File: src/rtl/cfa_pkg.sv
// Shared widths, the full-scale pixel value and the lane-slicing helper for the CFA R/B reconstruction datapath.
package cfa_pkg;

    localparam int CFA_PIXEL_W = 12;
    localparam int CFA_DIFF_W  = 10;
    localparam int PIX_MAX     = (1 << CFA_PIXEL_W) - 1;

    // LSB position of a lane inside a packed multi-lane bus.
    function automatic int lane_lsb(input int lane, input int width);
        return lane * width;
    endfunction

endpackage

File: src/rtl/cfa_sat_sub.sv
// One lane channel: S1 registers G minus the sign-extended difference, S2 clamps to [0, 2^PIXEL_W-1] and flags saturation.
// Latency 2 (one register per stage); each stage loads only on its enable, so a stalled pipe holds its contents.
module cfa_sat_sub
    import cfa_pkg::*;
#(
    parameter int PIXEL_W = CFA_PIXEL_W,
    parameter int DIFF_W  = CFA_DIFF_W
) (
    input  logic               clk,
    input  logic               rst,
    input  logic               s1_en_i,
    input  logic               s2_en_i,
    input  logic [PIXEL_W-1:0] g_i,
    input  logic [DIFF_W-1:0]  diff_i,
    output logic [PIXEL_W-1:0] pix_o,
    output logic               lo_o,
    output logic               hi_o
);

    localparam int EXT_W = PIXEL_W + 2;

    logic [EXT_W-1:0]   diff_q, diff_d;
    logic [PIXEL_W-1:0] pix_q, pix_d;
    logic               lo_q, lo_d, hi_q, hi_d;

    // Two guard bits keep both G+512 overflow and G-511 underflow representable.
    always_comb begin
        diff_d = diff_q;
        if (s1_en_i) begin
            diff_d = {2'b00, g_i} - {{(EXT_W-DIFF_W){diff_i[DIFF_W-1]}}, diff_i};
        end
        lo_d  = lo_q;
        hi_d  = hi_q;
        pix_d = pix_q;
        if (s2_en_i) begin
            lo_d  = diff_q[EXT_W-1];
            hi_d  = !diff_q[EXT_W-1] && (|diff_q[EXT_W-2:PIXEL_W]);
            pix_d = diff_q[PIXEL_W-1:0];
            if (diff_q[EXT_W-1]) begin
                pix_d = '0;
            end else if (|diff_q[EXT_W-2:PIXEL_W]) begin
                pix_d = '1;
            end
        end
    end

    always_ff @(posedge clk or posedge rst) begin
        if (rst) begin
            diff_q <= '0;
            pix_q  <= '0;
            lo_q   <= 1'b0;
            hi_q   <= 1'b0;
        end else begin
            diff_q <= diff_d;
            pix_q  <= pix_d;
            lo_q   <= lo_d;
            hi_q   <= hi_d;
        end
    end

    assign pix_o = pix_q;
    assign lo_o  = lo_q;
    assign hi_o  = hi_q;

endmodule

File: src/rtl/cfa_rb_recon.sv
// Multi-lane R/B reconstruction R = clamp(G-(G-R)), B = clamp(G-(G-B)); optional saturation counters under CFA_RB_SAT_CNT_EN.
// Latency 2 cycles, 1 beat/cycle; both stages advance only when !out_valid || out_ready, and in_ready follows that enable.
module cfa_rb_recon
    import cfa_pkg::*;
#(
    parameter int PIXEL_W = CFA_PIXEL_W,
    parameter int DIFF_W  = CFA_DIFF_W,
    parameter int LANES   = 2,
    parameter int CNT_W   = 16
) (
    input  logic                     clk,
    input  logic                     rst,
    input  logic                     in_valid,
    output logic                     in_ready,
    input  logic [LANES*PIXEL_W-1:0] in_g,
    input  logic [LANES*DIFF_W-1:0]  in_gmr,
    input  logic [LANES*DIFF_W-1:0]  in_gmb,
    input  logic                     in_last,
    output logic                     out_valid,
    input  logic                     out_ready,
    output logic [LANES*PIXEL_W-1:0] out_r,
    output logic [LANES*PIXEL_W-1:0] out_b,
    output logic [LANES*PIXEL_W-1:0] out_g,
    output logic                     out_last
`ifdef CFA_RB_SAT_CNT_EN
    ,
    input  logic                     sat_clr,
    output logic [CNT_W-1:0]         sat_lo_cnt,
    output logic [CNT_W-1:0]         sat_hi_cnt
`endif
);

    logic en, accept, s2_load;
    logic s1_vld_q, s1_vld_d, out_vld_q, out_vld_d;
    logic s1_last_q, s1_last_d, out_last_q, out_last_d;
    logic [LANES*PIXEL_W-1:0] s1_g_q, s1_g_d, out_g_q, out_g_d;
    logic [2*LANES-1:0] sat_lo, sat_hi;

    always_comb begin
        en         = !out_vld_q || out_ready;
        accept     = in_valid && en;
        s2_load    = en && s1_vld_q;
        s1_vld_d   = en ? in_valid : s1_vld_q;
        out_vld_d  = en ? s1_vld_q : out_vld_q;
        s1_g_d     = accept ? in_g : s1_g_q;
        s1_last_d  = accept ? in_last : s1_last_q;
        out_g_d    = s2_load ? s1_g_q : out_g_q;
        out_last_d = s2_load ? s1_last_q : out_last_q;
    end

    always_ff @(posedge clk or posedge rst) begin
        if (rst) begin
            s1_vld_q   <= 1'b0;
            out_vld_q  <= 1'b0;
            s1_g_q     <= '0;
            out_g_q    <= '0;
            s1_last_q  <= 1'b0;
            out_last_q <= 1'b0;
        end else begin
            s1_vld_q   <= s1_vld_d;
            out_vld_q  <= out_vld_d;
            s1_g_q     <= s1_g_d;
            out_g_q    <= out_g_d;
            s1_last_q  <= s1_last_d;
            out_last_q <= out_last_d;
        end
    end

    assign in_ready  = en;
    assign out_valid = out_vld_q;
    assign out_g     = out_g_q;
    assign out_last  = out_last_q;

    // Flag index 2*l is lane l's R channel, 2*l+1 its B channel.
    for (genvar l = 0; l < LANES; l++) begin : g_lane
        cfa_sat_sub #(.PIXEL_W(PIXEL_W), .DIFF_W(DIFF_W)) u_r (
            .clk     (clk),
            .rst     (rst),
            .s1_en_i (accept),
            .s2_en_i (s2_load),
            .g_i     (in_g[lane_lsb(l, PIXEL_W) +: PIXEL_W]),
            .diff_i  (in_gmr[lane_lsb(l, DIFF_W) +: DIFF_W]),
            .pix_o   (out_r[lane_lsb(l, PIXEL_W) +: PIXEL_W]),
            .lo_o    (sat_lo[2*l]),
            .hi_o    (sat_hi[2*l])
        );
        cfa_sat_sub #(.PIXEL_W(PIXEL_W), .DIFF_W(DIFF_W)) u_b (
            .clk     (clk),
            .rst     (rst),
            .s1_en_i (accept),
            .s2_en_i (s2_load),
            .g_i     (in_g[lane_lsb(l, PIXEL_W) +: PIXEL_W]),
            .diff_i  (in_gmb[lane_lsb(l, DIFF_W) +: DIFF_W]),
            .pix_o   (out_b[lane_lsb(l, PIXEL_W) +: PIXEL_W]),
            .lo_o    (sat_lo[2*l+1]),
            .hi_o    (sat_hi[2*l+1])
        );
    end

`ifdef CFA_RB_SAT_CNT_EN
    logic [CNT_W-1:0] lo_cnt_q, lo_cnt_d, hi_cnt_q, hi_cnt_d;
    logic [CNT_W:0]   lo_sum, hi_sum;

    // One extra sum bit detects overflow so the counters stick at all-ones.
    always_comb begin
        lo_sum = {1'b0, lo_cnt_q};
        hi_sum = {1'b0, hi_cnt_q};
        if (out_vld_q && out_ready) begin
            for (int i = 0; i < 2*LANES; i++) begin
                lo_sum = lo_sum + (CNT_W+1)'(sat_lo[i]);
                hi_sum = hi_sum + (CNT_W+1)'(sat_hi[i]);
            end
        end
        lo_cnt_d = lo_sum[CNT_W] ? '1 : lo_sum[CNT_W-1:0];
        hi_cnt_d = hi_sum[CNT_W] ? '1 : hi_sum[CNT_W-1:0];
        if (sat_clr) begin
            lo_cnt_d = '0;
            hi_cnt_d = '0;
        end
    end

    always_ff @(posedge clk or posedge rst) begin
        if (rst) begin
            lo_cnt_q <= '0;
            hi_cnt_q <= '0;
        end else begin
            lo_cnt_q <= lo_cnt_d;
            hi_cnt_q <= hi_cnt_d;
        end
    end

    assign sat_lo_cnt = lo_cnt_q;
    assign sat_hi_cnt = hi_cnt_q;
`else
    logic unused_sat;
    localparam int unused_cnt_w = CNT_W;
    assign unused_sat = ^{sat_lo, sat_hi};
`endif

endmodule

File: config.mk
export PLATFORM = ihp-sg13g2
export DESIGN_NAME = cfa_rb_recon
export DESIGN_NICKNAME = d
export VERILOG_FILES = /design/src/rtl/cfa_pkg.sv /design/src/rtl/cfa_sat_sub.sv /design/src/rtl/cfa_rb_recon.sv
export SDC_FILE = /design/constraint.sdc
export NUM_CORES = 1
export LEC_CHECK = 0
export BUFFER_PORTS_ARGS = -buffer_cell sg13g2_buf_4
export CAP_MARGIN = 20
export CORE_UTILIZATION = 40
export CTS_CLUSTER_SIZE = 5
export DETAILED_ROUTE_END_ITERATION = 16
export GPL_TIMING_DRIVEN = 0
export PLACE_DENSITY = 0.61
export RECOVER_POWER = 100
export SETUP_SLACK_MARGIN = 0.3
export SLEW_MARGIN = 25
export SYNTH_ARGS = -nofsm -noshare
export SYNTH_HDL_FRONTEND = slang
export SYNTH_SLANG_ARGS = --single-unit
File: constraint.sdc
create_clock -name clk -period 2.9 [get_ports clk]
set_clock_uncertainty 0.05 [all_clocks]
set_input_delay 0.29 -clock clk [delete_from_list [all_inputs] [get_ports clk]]
set_output_delay 0.29 -clock clk [all_outputs]
set_load 0.05 [all_outputs]
# Word level (Yosys, flattened, before mapping)
# Cells that the tools add are included.
[op_classes]
addsub = 4
mul = 0
n_div = 0
order_cmp = 0
n_eq_ne = 0
n_shift = 0
muxes = 8
bitwise_logic = 0
reduce_logical = 4
[ops]
columns = ["operator", "count"]
rows = [
  ["$mux W12", 8],
  ["$sub A13 B10 Y14", 4],
  ["$logic_and A1 B1 Y1", 2],
  ["$logic_not A1 Y1", 1],
  ["$logic_or A1 B1 Y1", 1],
]
[word_totals]
reg_bits = 156
latch_bits = 0
ramBits = 0
rom_bits = 0
inputBits = 69
output_inout_bits = 75
word_cells = 30
n_memories = 0

# Logic depth before layout (Yosys ltp)
# Gate-level depths: netlist (run 1).
[logic_depth]
ltp_word = 3
mapped_depth = 11

# Cells and area by module
# From an unflattened synthesis (run 1), not the netlist that was laid out.
[unflattened]
cells_unflattened = 913
area_unflattened_um2 = 16666.8
[modules_own_cells]
columns = ["mod", "n_inst", "cells_each", "area_each_um2"]
rows = [
  ["cfa_sat_sub", 4, 199, 3224.1],
  ["cfa_rb_recon", 1, 117, 3770.3],
]

# Worst setup path before layout (run 1)
# OpenSTA, ideal clock, no wires.
[synth_path]
path_type = "input port to flip-flop"
start = "in in_g[0]"
end = "reg g_lane[0].u_r.diff_q[11]"
setup_ps = 128
t_arrival_ps = 1536
required_time_ps = 2722
slack_ps = 1185
cell_stages = 11
n_path_buf = 2
path_cell_list = "buf_8 nand3b_1 nand3_1 nand4_1 a221oi_1 nor3_1 or4_1 buf_4 mux2_1 xor2_1 o21ai_1"
[synth_between]
elab_chain_len = 1
[synth_lines]
columns = ["element", "line", "source"]
rows = [
  ["from (decl)", "cfa_rb_recon.sv:15", "input logic [LANES*PIXEL_W-1:0] in_g,"],
  ["$sub A13 B10 Y14", "cfa_sat_sub.sv:30", "diff_d = {2'b00, g_i} - {{(EXT_W-DIFF_W){diff_i[DIFF_W-1]}}, diff_i};"],
  ["to (signal assigned)", "cfa_sat_sub.sv:54", "diff_q <= diff_d;"],
  ["to (decl)", "cfa_sat_sub.sv:22", "logic [EXT_W-1:0] diff_q, diff_d;"],
]
# No other way between the ends.
# A chain may end at the register's enable or synchronous reset.

# Worst setup path after layout (run 1)
[layout_path]
start = "in in_g[12]"
end = "reg g_lane[1].u_b.diff_q[11]"
[layout_between]
elab_chain_len = 1
[layout_lines]
columns = ["element", "line"]
rows = [
  ["$sub A13 B10 Y14", "cfa_sat_sub.sv:30"],
  ["to (signal assigned)", "cfa_sat_sub.sv:54"],
  ["to (decl)", "cfa_sat_sub.sv:22"],
]
# No other way between the ends.

==> summary.md, run 1 <==
| Metric | Value |
|---|---|
| Outcome | `complete, but fails checks` |
| Failing checks | `fanout limit` |
| Worst VDD drop | `~0.01 V` |
| GRT overflow | `0` |
| Antenna Nets Post-Route | `0` |
| Cell area reported after detailed placement | `approximately 0.017 mm2` |
| Via density | `roughly 6.1` |
| Wire length of the first global-routing pass | `roughly 50000 um` |
| Number of antenna cells inserted | `0` |
| Std-Cell Core Area | `0.0361 mm2` |
| Slew of the pin with the lowest slew margin | `522 ps` |
| Number of synthesized register bits | `~160` |
| Port buffer count | `~130` |
| Number of buffers added by the clock tree synthesis step | `slightly below 50` |
| Timing-limited maximum frequency | `around 460 MHz` |
| TritonCTS clock tree | `done` |
| Synth Warn # | `1` |
| Hold_sp | `in_last` |
| Pins over their fanout limit | `1` |
| Pins Over Slew Limit | `0` |
| Terminating pin of the worst hold path | `s1_last_q` |
| First-iteration detailed-routing DRC count | `between 300 and 400` |
| Hold Slack | `60.5 ps` |
| Type of the tightest min-delay check | `in2reg` |
| Category of the critical setup timing path | `in2reg` |
| CTS root buffer | `sg13g2_buf_8` |
| Top-level I/O count | `144` |
| Kind of end point of the critical path | `register` |
| H-tree depth reported by CTS | `5` |
| Final Hold Vio Count | `0` |
| Number of buffers inserted to repair setup after CTS | `0` |
| Number of well-tap cells placed | `0` |
| Post-synthesis cell area | `around 0.015 mm2` |
| R2r setup slk | `between 1000 and 1500 ps` |
| Number of detailed-routing iterations run before antenna repair | `4` |
| Startpoint kind of the worst setup timing path | `input pin` |
| RR Endpoint | `out_g[16]` |
| Arrival time of the worst setup path | `2350 ps` |
| Count of placed standard cells including taps | `1044` |
| Overall via count from detail_route | `roughly 6700` |
| Count of placed standard cells in the final layout, fillers left out | `approximately 1100` |
| Largest net degree at the start of global routing | `17` |
| Buffers from clock root to sink, at most | `3` |
| Final core occ | `49.6%` |
| Total global routing track utilization | `8.64%` |
| Period Utilization, post-route | `about three quarters` |
| Source of the worst register-to-register timing path | `out_valid` |
| Post-route cell area | `0.0179 mm2` |
| Required time of the worst setup path | `roughly 3100 ps` |
| Slew margin rel. | `between 70% and 80%` |
| Total design power | `a little under 8 mW` |
| Synthesized instance count | `roughly 850` |
| Sum of net half-perimeters after detailed placement | `roughly 26000 um` |
| Avg Inst Size Synth | `around 17 um2` |
| Proportion of layout cells with a drive suffix above 1 | `a little under a tenth` |
| Library cells used by synthesis | `29` |
| FF-to-FF path depth | `9` |
| Area Overhead vs Synth | `22.0%` |
| Layout Nets | `1165` |
| Primary flip-flop cell chosen by synthesis mapping | `sg13g2_dfrbpq_1` |
| Post-route DRC violation count | `0` |
| Number of global-route vias before repair | `~7100` |
| CP max FO | `6` |
| Pwr per Cell Area | `around 440 mW/mm2` |
| Horiz. Die Dim | `between 200 and 250 um` |
| Wire length reported by the detailed router | `about 33000 um` |
| Vertical die dimension | `227 um` |
| Worst Hold Path Cells | `2` |
| Effective utilization at floorplan | `slightly above 40%` |
| DR WL/cell | `30.2 um` |
| Setup slack after placement | `around 900 ps` |
| Time the worst path needs with I/O delays and setup | `roughly 2200 ps` |
| Setup violations, final | `0` |
| DIE AREA | `approximately 0.051 mm2` |
| Proportion of synthesized chip area in sequential cells | `a little over half` |
| Number of cell rows | `50` |
| Unrepaired setup endpoints after global routing | `no` |
| Max Cap Violations | `0` |
| Summed negative setup slack over all endpoints | `0 ps` |
| Cell leakage power | `between 1000 and 1500 nW` |
| Number of nets produced by synthesis | `922` |
| Clk sinks | `~160` |
| Clock-pin slew reported for the worst setup and hold paths after clock tree synthesis | `30 ps` |
| Final worst setup slack | `around 750 ps` |
| Global placer's final weighted congestion | `~0.5` |
| Latest clock arrival within the worst-skew pair | `~380 ps` |
| Number of antenna violations at the first check in global routing | `0` |
| Filler cell count | `2086` |
worst max-delay path by stage:
stage | from | to
2_1_floorplan | rst | g_lane[0].u_b.diff_q[0]
3_3_place_gp | rst | g_lane[1].u_b.pix_o[5]
3_5_place_dp | out_ready | out_g[19]
4_1_cts | out_valid | out_g[19]
5_1_grt | in_g[12] | g_lane[1].u_b.diff_q[11]
6_report | in_g[12] | g_lane[1].u_b.diff_q[11]
sequential cells by signal, indices dropped and copies added, names as in the netlist:
name / count
g_lane.u_b.pix_o: 24
s1_vld_q: 1
s1_g_q: 24
out_valid: 1
g_lane.u_r.diff_q: 28
out_last: 1
s1_last_q: 1
g_lane.u_r.pix_o: 24
g_lane.u_b.diff_q: 28
out_g: 24
final cells by class:
cell class,instances,area [um2],share of cell area (%)
sequential,156,7640,42.7
multi-input combinational,612,6380,35.6
timing repair buffer,192,1770,9.85
clock buffer,49,1500,8.40
buffer,60,463,2.58
inverter,25,136,0.760
clock inverter,4,21.8,0.122
worst max-delay path, stage by stage:
cell and delay (ps):
sg13g2_dlygate4sd3_1 340, sg13g2_buf_1 140, sg13g2_nand2b_1 130, sg13g2_a21oi_1 110, sg13g2_o21ai_1 180, sg13g2_nor3_1 80, sg13g2_nor4_1 370, sg13g2_a21oi_1 190
sg13g2_nor3_1 280, sg13g2_or4_1 150, sg13g2_nand3_1 80
metal layers:
metal   GRT usage, %  routed length [um]  part of all wire (%)
Metal2          20.9               16900                    51
Metal3          14.1               15100                    46
Metal5             0                   1                0.0030
Metal4         0.265                1110                   3.3
cell usage in the layout, fill, tap and decap left out, types with 5 or more instances in the layout:
cell type and n:
sg13g2_a21o_1 56, sg13g2_mux2_1 51, sg13g2_buf_1 197, sg13g2_nand4_1 7, sg13g2_a21oi_1 20, sg13g2_dfrbpq_1 156, sg13g2_buf_8 34, sg13g2_nand2_1 85
sg13g2_a22oi_1 5, sg13g2_xor2_1 12, sg13g2_inv_1 29, sg13g2_nor3_1 65, sg13g2_xnor2_1 53, sg13g2_nor2b_1 28, sg13g2_buf_4 49, sg13g2_nand3_1 11
sg13g2_and2_1 7, sg13g2_nor2_1 78, sg13g2_a221oi_1 7, sg13g2_nand3b_1 8, sg13g2_o21ai_1 75, sg13g2_nand2b_1 34, sg13g2_buf_16 16, sg13g2_or2_1 5
what timing repair did:
action / 4_1_cts / 5_1_grt
gates resized for setup: 0 / 0
hold buffers: 0 / 1
hold endpoints to repair: 0 / 1
cells by family after synthesis:
group,share of synthesized area [%]
XOR/XNOR,6.42
buffers and inverters,4.35
AND/OR/NAND/NOR,19.1
multiplexers,6.30
AO/OA/AOI/OAI,11.8
flip-flops,52.0
synth_stat cells (3+ instances only):
cell type        count  area (um2)
sg13g2_a21o_1       56         711
sg13g2_a21oi_1      20         181
sg13g2_a221oi_1      7         102
sg13g2_a22oi_1       5        54.2
sg13g2_and2_1        7        63.5
sg13g2_buf_1        53         385
sg13g2_buf_8         3        70.8
sg13g2_dfrbpq_1    156        7640
sg13g2_inv_1        25         136
sg13g2_mux2_1       51         925
sg13g2_nand2_1      85         617
sg13g2_nand2b_1     34         308
sg13g2_nand3_1      11        99.8
sg13g2_nand3b_1      8         102
sg13g2_nand4_1       7        76.2
sg13g2_nor2_1       78         566
sg13g2_nor2b_1      28         254
sg13g2_nor3_1       63         572
sg13g2_o21ai_1      75         680
sg13g2_or2_1         5        45.4
sg13g2_xnor2_1      53         769
sg13g2_xor2_1       12         174
power by group:
group	total (mW)	switching, mW	internal (mW)
registers	3.85	0.185	3.67
clock network	2.38	0.736	1.64
logic	1.67	1.13	0.539
total	7.90	2.05	5.85
Power figures use the tool's default switching activity.
==> run 2, diff against run 1 <==
--- a/config.mk
+++ b/config.mk
@@ -11,7 +11,7 @@
 export CTS_CLUSTER_SIZE = 5
 export DETAILED_ROUTE_END_ITERATION = 16
 export GPL_TIMING_DRIVEN = 0
-export PLACE_DENSITY = 0.61
+export PLACE_DENSITY = 0.59
 export RECOVER_POWER = 100
 export SETUP_SLACK_MARGIN = 0.3
 export SLEW_MARGIN = 25
==> constraint.sdc (replaced) <==
create_clock -name clk -period 2.2 [get_ports clk]
set_clock_uncertainty 0.05 [all_clocks]
set_input_delay 0.22 -clock clk [delete_from_list [all_inputs] [get_ports clk]]
set_output_delay 0.22 -clock clk [all_outputs]
set_load 0.05 [all_outputs]
==> summary.md, run 2 (synthesis results as in run 1) <==
| Metric | Value |
|---|---|
| Outcome | `complete, but fails checks` |
| Failing checks | `fanout limit` |
| Total global routing track utilization | `8.89% (+0.25 points)` |
| Worst VDD drop | `0.0124 V (+24%)` |
| CP max FO | `7 (+1)` |
| Number of antenna cells inserted | `0 (unchanged)` |
| FF-to-FF path depth | `9 (unchanged)` |
| Sequential cell area | `0.00764 mm2 (unchanged)` |
| Slew margin rel. | `86.1% (+6.9 points)` |
| Startpoint kind of the worst setup timing path | `input pin` |
| GRT overflow | `0 (unchanged)` |
| Total design power | `10.4 mW (+32%)` |
| Post-route DRC violation count | `0 (unchanged)` |
| Clk sinks | `156 (unchanged)` |
| Wire length of the first global-routing pass | `51600 um (+2.8%)` |
| Final core occ | `50.0% (+0.40 points)` |
| Source of the worst register-to-register timing path | `out_valid` |
| Latest clock arrival within the worst-skew pair | `370 ps (about the same)` |
| Number of cell rows | `50 (unchanged)` |
| R2r setup slk | `320 ps (-870 ps)` |
| Time the worst path needs with I/O delays and setup | `between 1500 and 2000 ps` |
| Clock-pin slew reported for the worst setup and hold paths after clock tree synthesis | `30 ps (about the same)` |
| Highest-count cells in the layout ignoring fill and taps | `201 x sg13g2_buf_1, 156 x sg13g2_dfrbpq_1, 85 x sg13g2_nand2_1, 78 x sg13g2_nor2_1, 75 x sg13g2_o21ai_1` |
| Effective utilization at floorplan | `40.7% (unchanged)` |
| Period Utilization, post-route | `around nine tenths` |
| Area Overhead vs Synth | `22.9%` |
| Layout Nets | `1174 (+0.77%)` |
| Category of the critical setup timing path | `in2reg` |
| Via density | `6.11 (+0.57%)` |
| Setup slack after placement | `173 ps (-750 ps)` |
| Filler cell count | `2099 (+0.62%)` |
| Largest net degree at the start of global routing | `17 (unchanged)` |
| Worst Hold Path Cells | `3 (+1)` |
| Cell area reported after detailed placement | `0.0170 mm2 (about the same)` |
| First-iteration detailed-routing DRC count | `353 (+14%)` |
| Global placer's final weighted congestion | `0.488 (-4.7%)` |
| Last element of the critical path | `g_lane[0].u_r.diff_q[11]` |
| Horiz. Die Dim | `227 um (unchanged)` |
| Timing-limited maximum frequency | `between 500 and 600 MHz` |
| Slew of the pin with the lowest slew margin | `349 ps (-173 ps)` |
| Wire length reported by the detailed router | `33800 um (+2.1%)` |
| Sum of net half-perimeters after detailed placement | `26600 um (+1.5%)` |
| Largest registers | `g_lane.u_b.diff_q: 28 flops, g_lane.u_r.diff_q: 28 flops` |
| Std-Cell Core Area | `0.0361 mm2 (unchanged)` |
| Routed length on Metal3 | `15900 um (+5.4%)` |
| Pwr per Cell Area | `578 mW/mm2 (+31%)` |
| Post-route cell area | `0.0181 mm2 (+0.80%)` |
| Overall via count from detail_route | `6759 (+1.4%)` |
| Worst setup path startpoint | `in_g[2]` |
| Vertical die dimension | `227 um (unchanged)` |
| Cell leakage power | `1240 nW (-0.91%)` |
| Number of detailed-routing iterations run before antenna repair | `4 (unchanged)` |
| Pins over their fanout limit | `1 (unchanged)` |
| RR Endpoint | `out_g[23]` |
| Kind of end point of the critical path | `register` |
| Max Cap Violations | `0 (unchanged)` |
| Required time of the worst setup path | `2380 ps (-710 ps)` |
| Area of the multi-input gates | `0.00641 mm2 (+0.40%)` |
| Number of antenna violations at the first check in global routing | `0 (unchanged)` |
| Antenna Nets Post-Route | `0 (unchanged)` |
| Number of well-tap cells placed | `0 (unchanged)` |
| Final worst setup slack | `258 ps (-490 ps)` |
| Number of global-route vias before repair | `7318 (+3.1%)` |
| CTS root buffer | `sg13g2_buf_8` |
| Unrepaired setup endpoints after global routing | `no` |
| Port buffer count | `125 (unchanged)` |
| Number of buffers added by the clock tree synthesis step | `49 (unchanged)` |
| DIE AREA | `0.0514 mm2 (unchanged)` |
| Type of the tightest min-delay check | `in2reg` |
| DR WL/cell | `30.5 um (+1.3%)` |
| TritonCTS clock tree | `done` |
| H-tree depth reported by CTS | `5 (unchanged)` |
| Proportion of layout cells with a drive suffix above 1 | `9.58% (+0.38 points)` |
| Arrival time of the worst setup path | `2130 ps (-220 ps)` |
| Final Hold Vio Count | `0 (unchanged)` |
| Buffers from clock root to sink, at most | `3 (unchanged)` |
| Setup violations, final | `0 (unchanged)` |
| Top-level I/O count | `144 (unchanged)` |
| Leading cell type in the layout, fill and taps excluded | `sg13g2_buf_1` |
| DR WL Metal4 | `504 um (-54%)` |
| Wl on Metal2 | `17400 um (+2.9%)` |
| Pins Over Slew Limit | `0 (unchanged)` |
| Hold_sp | `in_gmb[0]` |
[run 2: worst max-delay path: stages]
cell                  delay (ps)
sg13g2_dlygate4sd3_1         360
sg13g2_buf_1                 140
sg13g2_nand2b_1              140
sg13g2_nand3_1                70
sg13g2_nand4_1               160
sg13g2_a221oi_1              160
sg13g2_buf_1                 140
sg13g2_nor3_1                 60
sg13g2_or4_1                 230
sg13g2_buf_4                 110
sg13g2_mux2_1                130
sg13g2_xor2_1                100
sg13g2_o21ai_1               100
[run 2: area by class of cell]
cell class / count / area share (%)
Sequential cell: 156 / 42.3
Multi-Input combinational cell: 612 / 35.5
Timing Repair Buffer: 201 / 10.3
Clock buffer: 49 / 8.33
Buffer: 60 / 2.65
Inverter: 25 / 0.754
Clock inverter: 4 / 0.121
[run 2: worst min path at each step]
stage	endpoint
4_1_cts	g_lane[0].u_b.diff_q[0]
5_1_grt	g_lane[0].u_b.diff_q[0]
6_report	g_lane[0].u_b.diff_q[0]
3_3_place_gp	g_lane[0].u_b.diff_q[9]
3_5_place_dp	g_lane[1].u_b.diff_q[3]
2_1_floorplan	s1_g_q[16]
[run 2: timing repair]
action                                 4_1_cts  5_1_grt
endpoints found under the hold margin        5        0
pin swaps                                    0        3
hold buffers                                 5        0
setup buffers                                0        4
cloned                                       0        0
gates resized for setup                      1        2
setup endpoints to repair                    8       18
[run 2: metal layers]
metal / share of wire, % / GRT usage [%] / vias to the layer above
Metal5: 0.038 / 0 / -
Metal4: 1.5 / 0.0512 / 2
Metal3: 47 / 15.0 / 84
Metal2: 52 / 21.1 / 3162
Metal1: - / - / 3511
[run 2: power by group]
| group | internal [mW] | switching [mW] | total [mW] |
|---|---|---|---|
| clock | 2.16 | 0.977 | 3.14 |
| combinational | 0.720 | 1.49 | 2.21 |
| sequential | 4.84 | 0.247 | 5.08 |
[run 2: through the flow]
stage	hold slack, ps	instances	TNS, ps
6_report	21.8	1107	0
2_1_floorplan	212	853	0
5_1_grt	1.69	1107	0
3_5_place_dp	226	1045	0
3_3_place_gp	222	978	-42900
4_1_cts	2.15	1103	0
==> run 3, diff against run 2 <==
--- a/config.mk
+++ b/config.mk
@@ -11,7 +11,7 @@
 export CTS_CLUSTER_SIZE = 5
 export DETAILED_ROUTE_END_ITERATION = 16
 export GPL_TIMING_DRIVEN = 0
-export PLACE_DENSITY = 0.59
+export PLACE_DENSITY_LB_ADDON = 0.25
 export RECOVER_POWER = 100
 export SETUP_SLACK_MARGIN = 0.3
 export SLEW_MARGIN = 25
==> summary.md, run 3 (synthesis results as in run 1) <==
| Metric | Value |
|---|---|
| Kind of end point of the critical path | `register` |
| Required time of the worst setup path | `2390 ps (about the same)` |
| Wire length of the first global-routing pass | `50300 um (-2.6%)` |
| First-iteration detailed-routing DRC count | `358 (+1.4%)` |
| GRT overflow | `0 (unchanged)` |
| Area of the multi-input gates | `0.00640 mm2 (-0.11%)` |
| Vertical die dimension | `227 um (unchanged)` |
| Number of well-tap cells placed | `0 (unchanged)` |
| Sequential cell area | `0.00764 mm2 (unchanged)` |
| Critical path, cell by cell | `dlygate4sd3_1 > buf_1 > nand2b_1 > nand3b_1 > nand4_1 > a221oi_1 > nor3_1 > or4_1 > buf_1 > mux2_1 > xnor2_1 > o21ai_1` |
| DIE AREA | `0.0514 mm2 (unchanged)` |
| Worst VDD drop | `0.00966 V (-22%)` |
| Count of placed standard cells in the final layout, fillers left out | `1110 (+0.27%)` |
| Pins over their fanout limit | `1 (unchanged)` |
| Number of detailed-routing iterations run before antenna repair | `5 (+1)` |
| Post-route cell area | `0.0181 mm2 (about the same)` |
| Port buffer count | `125 (unchanged)` |
| Cell with the largest stage delay on the worst path | `sg13g2_dlygate4sd3_1` |
| CP dominant cell by count | `sg13g2_buf_1` |
| TritonCTS clock tree | `done` |
| Source of the worst register-to-register timing path | `out_valid` |
| Std-Cell Core Area | `0.0361 mm2 (unchanged)` |
| CTS root buffer | `sg13g2_buf_8` |
| Antenna Nets Post-Route | `0 (unchanged)` |
| Type of the tightest min-delay check | `in2reg` |
| Hold_sp | `in_g[1]` |
| Switching Power | `2.71 mW (-0.12%)` |
| Internal Pwr Total | `7.72 mW (about the same)` |
| Worst setup path startpoint | `in_g[2]` |
| Slew margin rel. | `85.7% (-0.41 points)` |
| R2r setup slk | `400 ps (+80 ps)` |
| Via density | `6.15 (+0.64%)` |
| Max Cap Violations | `0 (unchanged)` |
| Terminating pin of the worst hold path | `s1_g_q[1]` |
| Total design power | `10.4 mW (about the same)` |
| Register share of total power | `48.7% (about the same)` |
| Total global routing track utilization | `8.67% (-0.22 points)` |
| Pwr per Cell Area | `577 mW/mm2 (-0.12%)` |
| Slew of the pin with the lowest slew margin | `359 ps (+10.2 ps)` |
| Pins Over Slew Limit | `0 (unchanged)` |
| Filler cell count | `2102 (+0.14%)` |
| Post-route DRC violation count | `0 (unchanged)` |
| RR Endpoint | `out_last` |
| Layout Nets | `1177 (+0.26%)` |
| Time the worst path needs with I/O delays and setup | `1940 ps (-1.17 ps)` |
| Clk sinks | `156 (unchanged)` |
| Switching part of the total | `26.0% (about the same)` |
| Unrepaired setup endpoints after global routing | `no` |
| Horiz. Die Dim | `227 um (unchanged)` |
| Number of antenna violations at the first check in global routing | `0 (unchanged)` |
| Clock-pin slew reported for the worst setup and hold paths after clock tree synthesis | `20 ps (about the same)` |
| Outcome | `complete, but fails checks` |
| Final Hold Vio Count | `0 (unchanged)` |
| Effective utilization at floorplan | `40.7% (unchanged)` |
| Arrival time of the worst setup path | `2130 ps (about the same)` |
| Wire length reported by the detailed router | `33500 um (-0.95%)` |
| Sum of net half-perimeters after detailed placement | `26400 um (-0.77%)` |
| Leading cell type in the layout, fill and taps excluded | `sg13g2_buf_1` |
| Global placer's final weighted congestion | `0.489 (+0.23%)` |
| Worst Hold Path Cells | `2 (-1)` |
| Category of the critical setup timing path | `in2reg` |
| CP max FO | `7 (unchanged)` |
| Failing checks | `fanout limit` |
| Area Overhead vs Synth | `23.0% (about the same)` |
| Logic pwr share | `21.3% (about the same)` |
| Timing-limited maximum frequency | `515 MHz (about the same)` |
| H-tree depth reported by CTS | `5 (unchanged)` |
| Largest net degree at the start of global routing | `17 (unchanged)` |
| Number of buffers added by the clock tree synthesis step | `49 (unchanged)` |
| Critical path buffer and inverter count | `3 (-1)` |
| Cell area reported after detailed placement | `0.0170 mm2 (about the same)` |
| Latest clock arrival within the worst-skew pair | `370 ps (about the same)` |
| Number of global-route vias before repair | `7102 (-3.0%)` |
| Startpoint kind of the worst setup timing path | `input pin` |
| Period Utilization, post-route | `88.2% (about the same)` |
| Proportion of layout cells with a drive suffix above 1 | `9.37% (-0.21 points)` |
| Worst path max stage delay | `360 ps (about the same)` |
| Critical path's top delay family | `simple AND/OR/NAND/NOR gates` |
| DR WL/cell | `30.2 um (-1.2%)` |
| Setup violations, final | `0 (unchanged)` |
| Cell leakage power | `1240 nW (-0.27%)` |
| FF-to-FF path depth | `9 (unchanged)` |
| Highest-count cells in the layout ignoring fill and taps | `204 x sg13g2_buf_1, 156 x sg13g2_dfrbpq_1, 85 x sg13g2_nand2_1, 78 x sg13g2_nor2_1, 75 x sg13g2_o21ai_1` |
| Count of placed standard cells including taps | `1044 (-0.096%)` |
| Number of cell rows | `50 (unchanged)` |
| Clk network pwr share | `30.0% (about the same)` |
| Largest registers | `g_lane.u_b.diff_q: 28 flops, g_lane.u_r.diff_q: 28 flops` |
| Number of antenna cells inserted | `0 (unchanged)` |
| Overall via count from detail_route | `6821 (+0.92%)` |
| Top-level I/O count | `144 (unchanged)` |
| Buffers from clock root to sink, at most | `3 (unchanged)` |
==> run 3: worst max path at each step <==
stage          cells after the start  slack, ps                  endpoint
2_1_floorplan                      1        370   g_lane[0].u_b.diff_q[0]
6_report                          12        260  g_lane[0].u_r.diff_q[10]
5_1_grt                           12        150  g_lane[0].u_r.diff_q[10]
3_3_place_gp                       2       -300                 s1_last_q
3_5_place_dp                      10        230                 out_g[16]
4_1_cts                            9        320                 out_g[16]
==> run 3: layer usage <==
| layer | routed length [um] | vias up | track usage [%] | share of wire [%] |
|---|---|---|---|---|
| Metal5 | 0 | - | 0 | 0 |
| Metal4 | 889 | 0 | 0.145 | 2.7 |
| Metal3 | 15200 | 116 | 14.0 | 45 |
| Metal2 | 17400 | 3180 | 21.3 | 52 |
| Metal1 | - | 3525 | - | - |
==> run 3: worst register-to-register path: stages, from the launching register on <==
cell,delay [ps]
sg13g2_dfrbpq_1,180
sg13g2_nand2b_1,60
sg13g2_buf_1,140
sg13g2_nand2_1,60
sg13g2_buf_1,90
sg13g2_buf_1,110
sg13g2_buf_1,230
sg13g2_buf_1,220
sg13g2_buf_1,300
sg13g2_mux2_1,230
==> run 3: power groups by stage <==
stage	sequential (mW)	clock (mW)	combinational (mW)
finish	5.08	3.13	2.22
global route	5.14	3.28	2.40
CTS	5.11	3.16	2.57
detailed placement	5.14	0	2.55
global placement	5.15	0	2.48
floorplan	5.85	0	0.817
==> run 3: what timing repair did <==
action | 4_1_cts | 5_1_grt
endpoints found under the setup margin | 0 | 20
resized for setup | 0 | 4
hold buffers | 5 | 1
setup buffers | 0 | 7
endpoints found under the hold margin | 5 | 1
==> run 3: final cells by class <==
cell class | instances | share of cell area (%)
buffer | 60 | 2.61
clock buffer | 49 | 8.32
clock inverter | 4 | 0.120
inverter | 25 | 0.753
multi-input combinational | 612 | 35.4
sequential | 156 | 42.3
timing repair buffer | 204 | 10.5
==> run 3: metrics by stage <==
step,setup TNS [ps],util (%),setup slack [ps],hold slack [ps]
floorplan,0,-,368,212
global placement,-41100,45.7,-305,221
detailed placement,0,47.0,233,226
CTS,0,51.5,324,0.778
global route,0,50.1,148,0.0333
finish,0,50.1,259,26.3
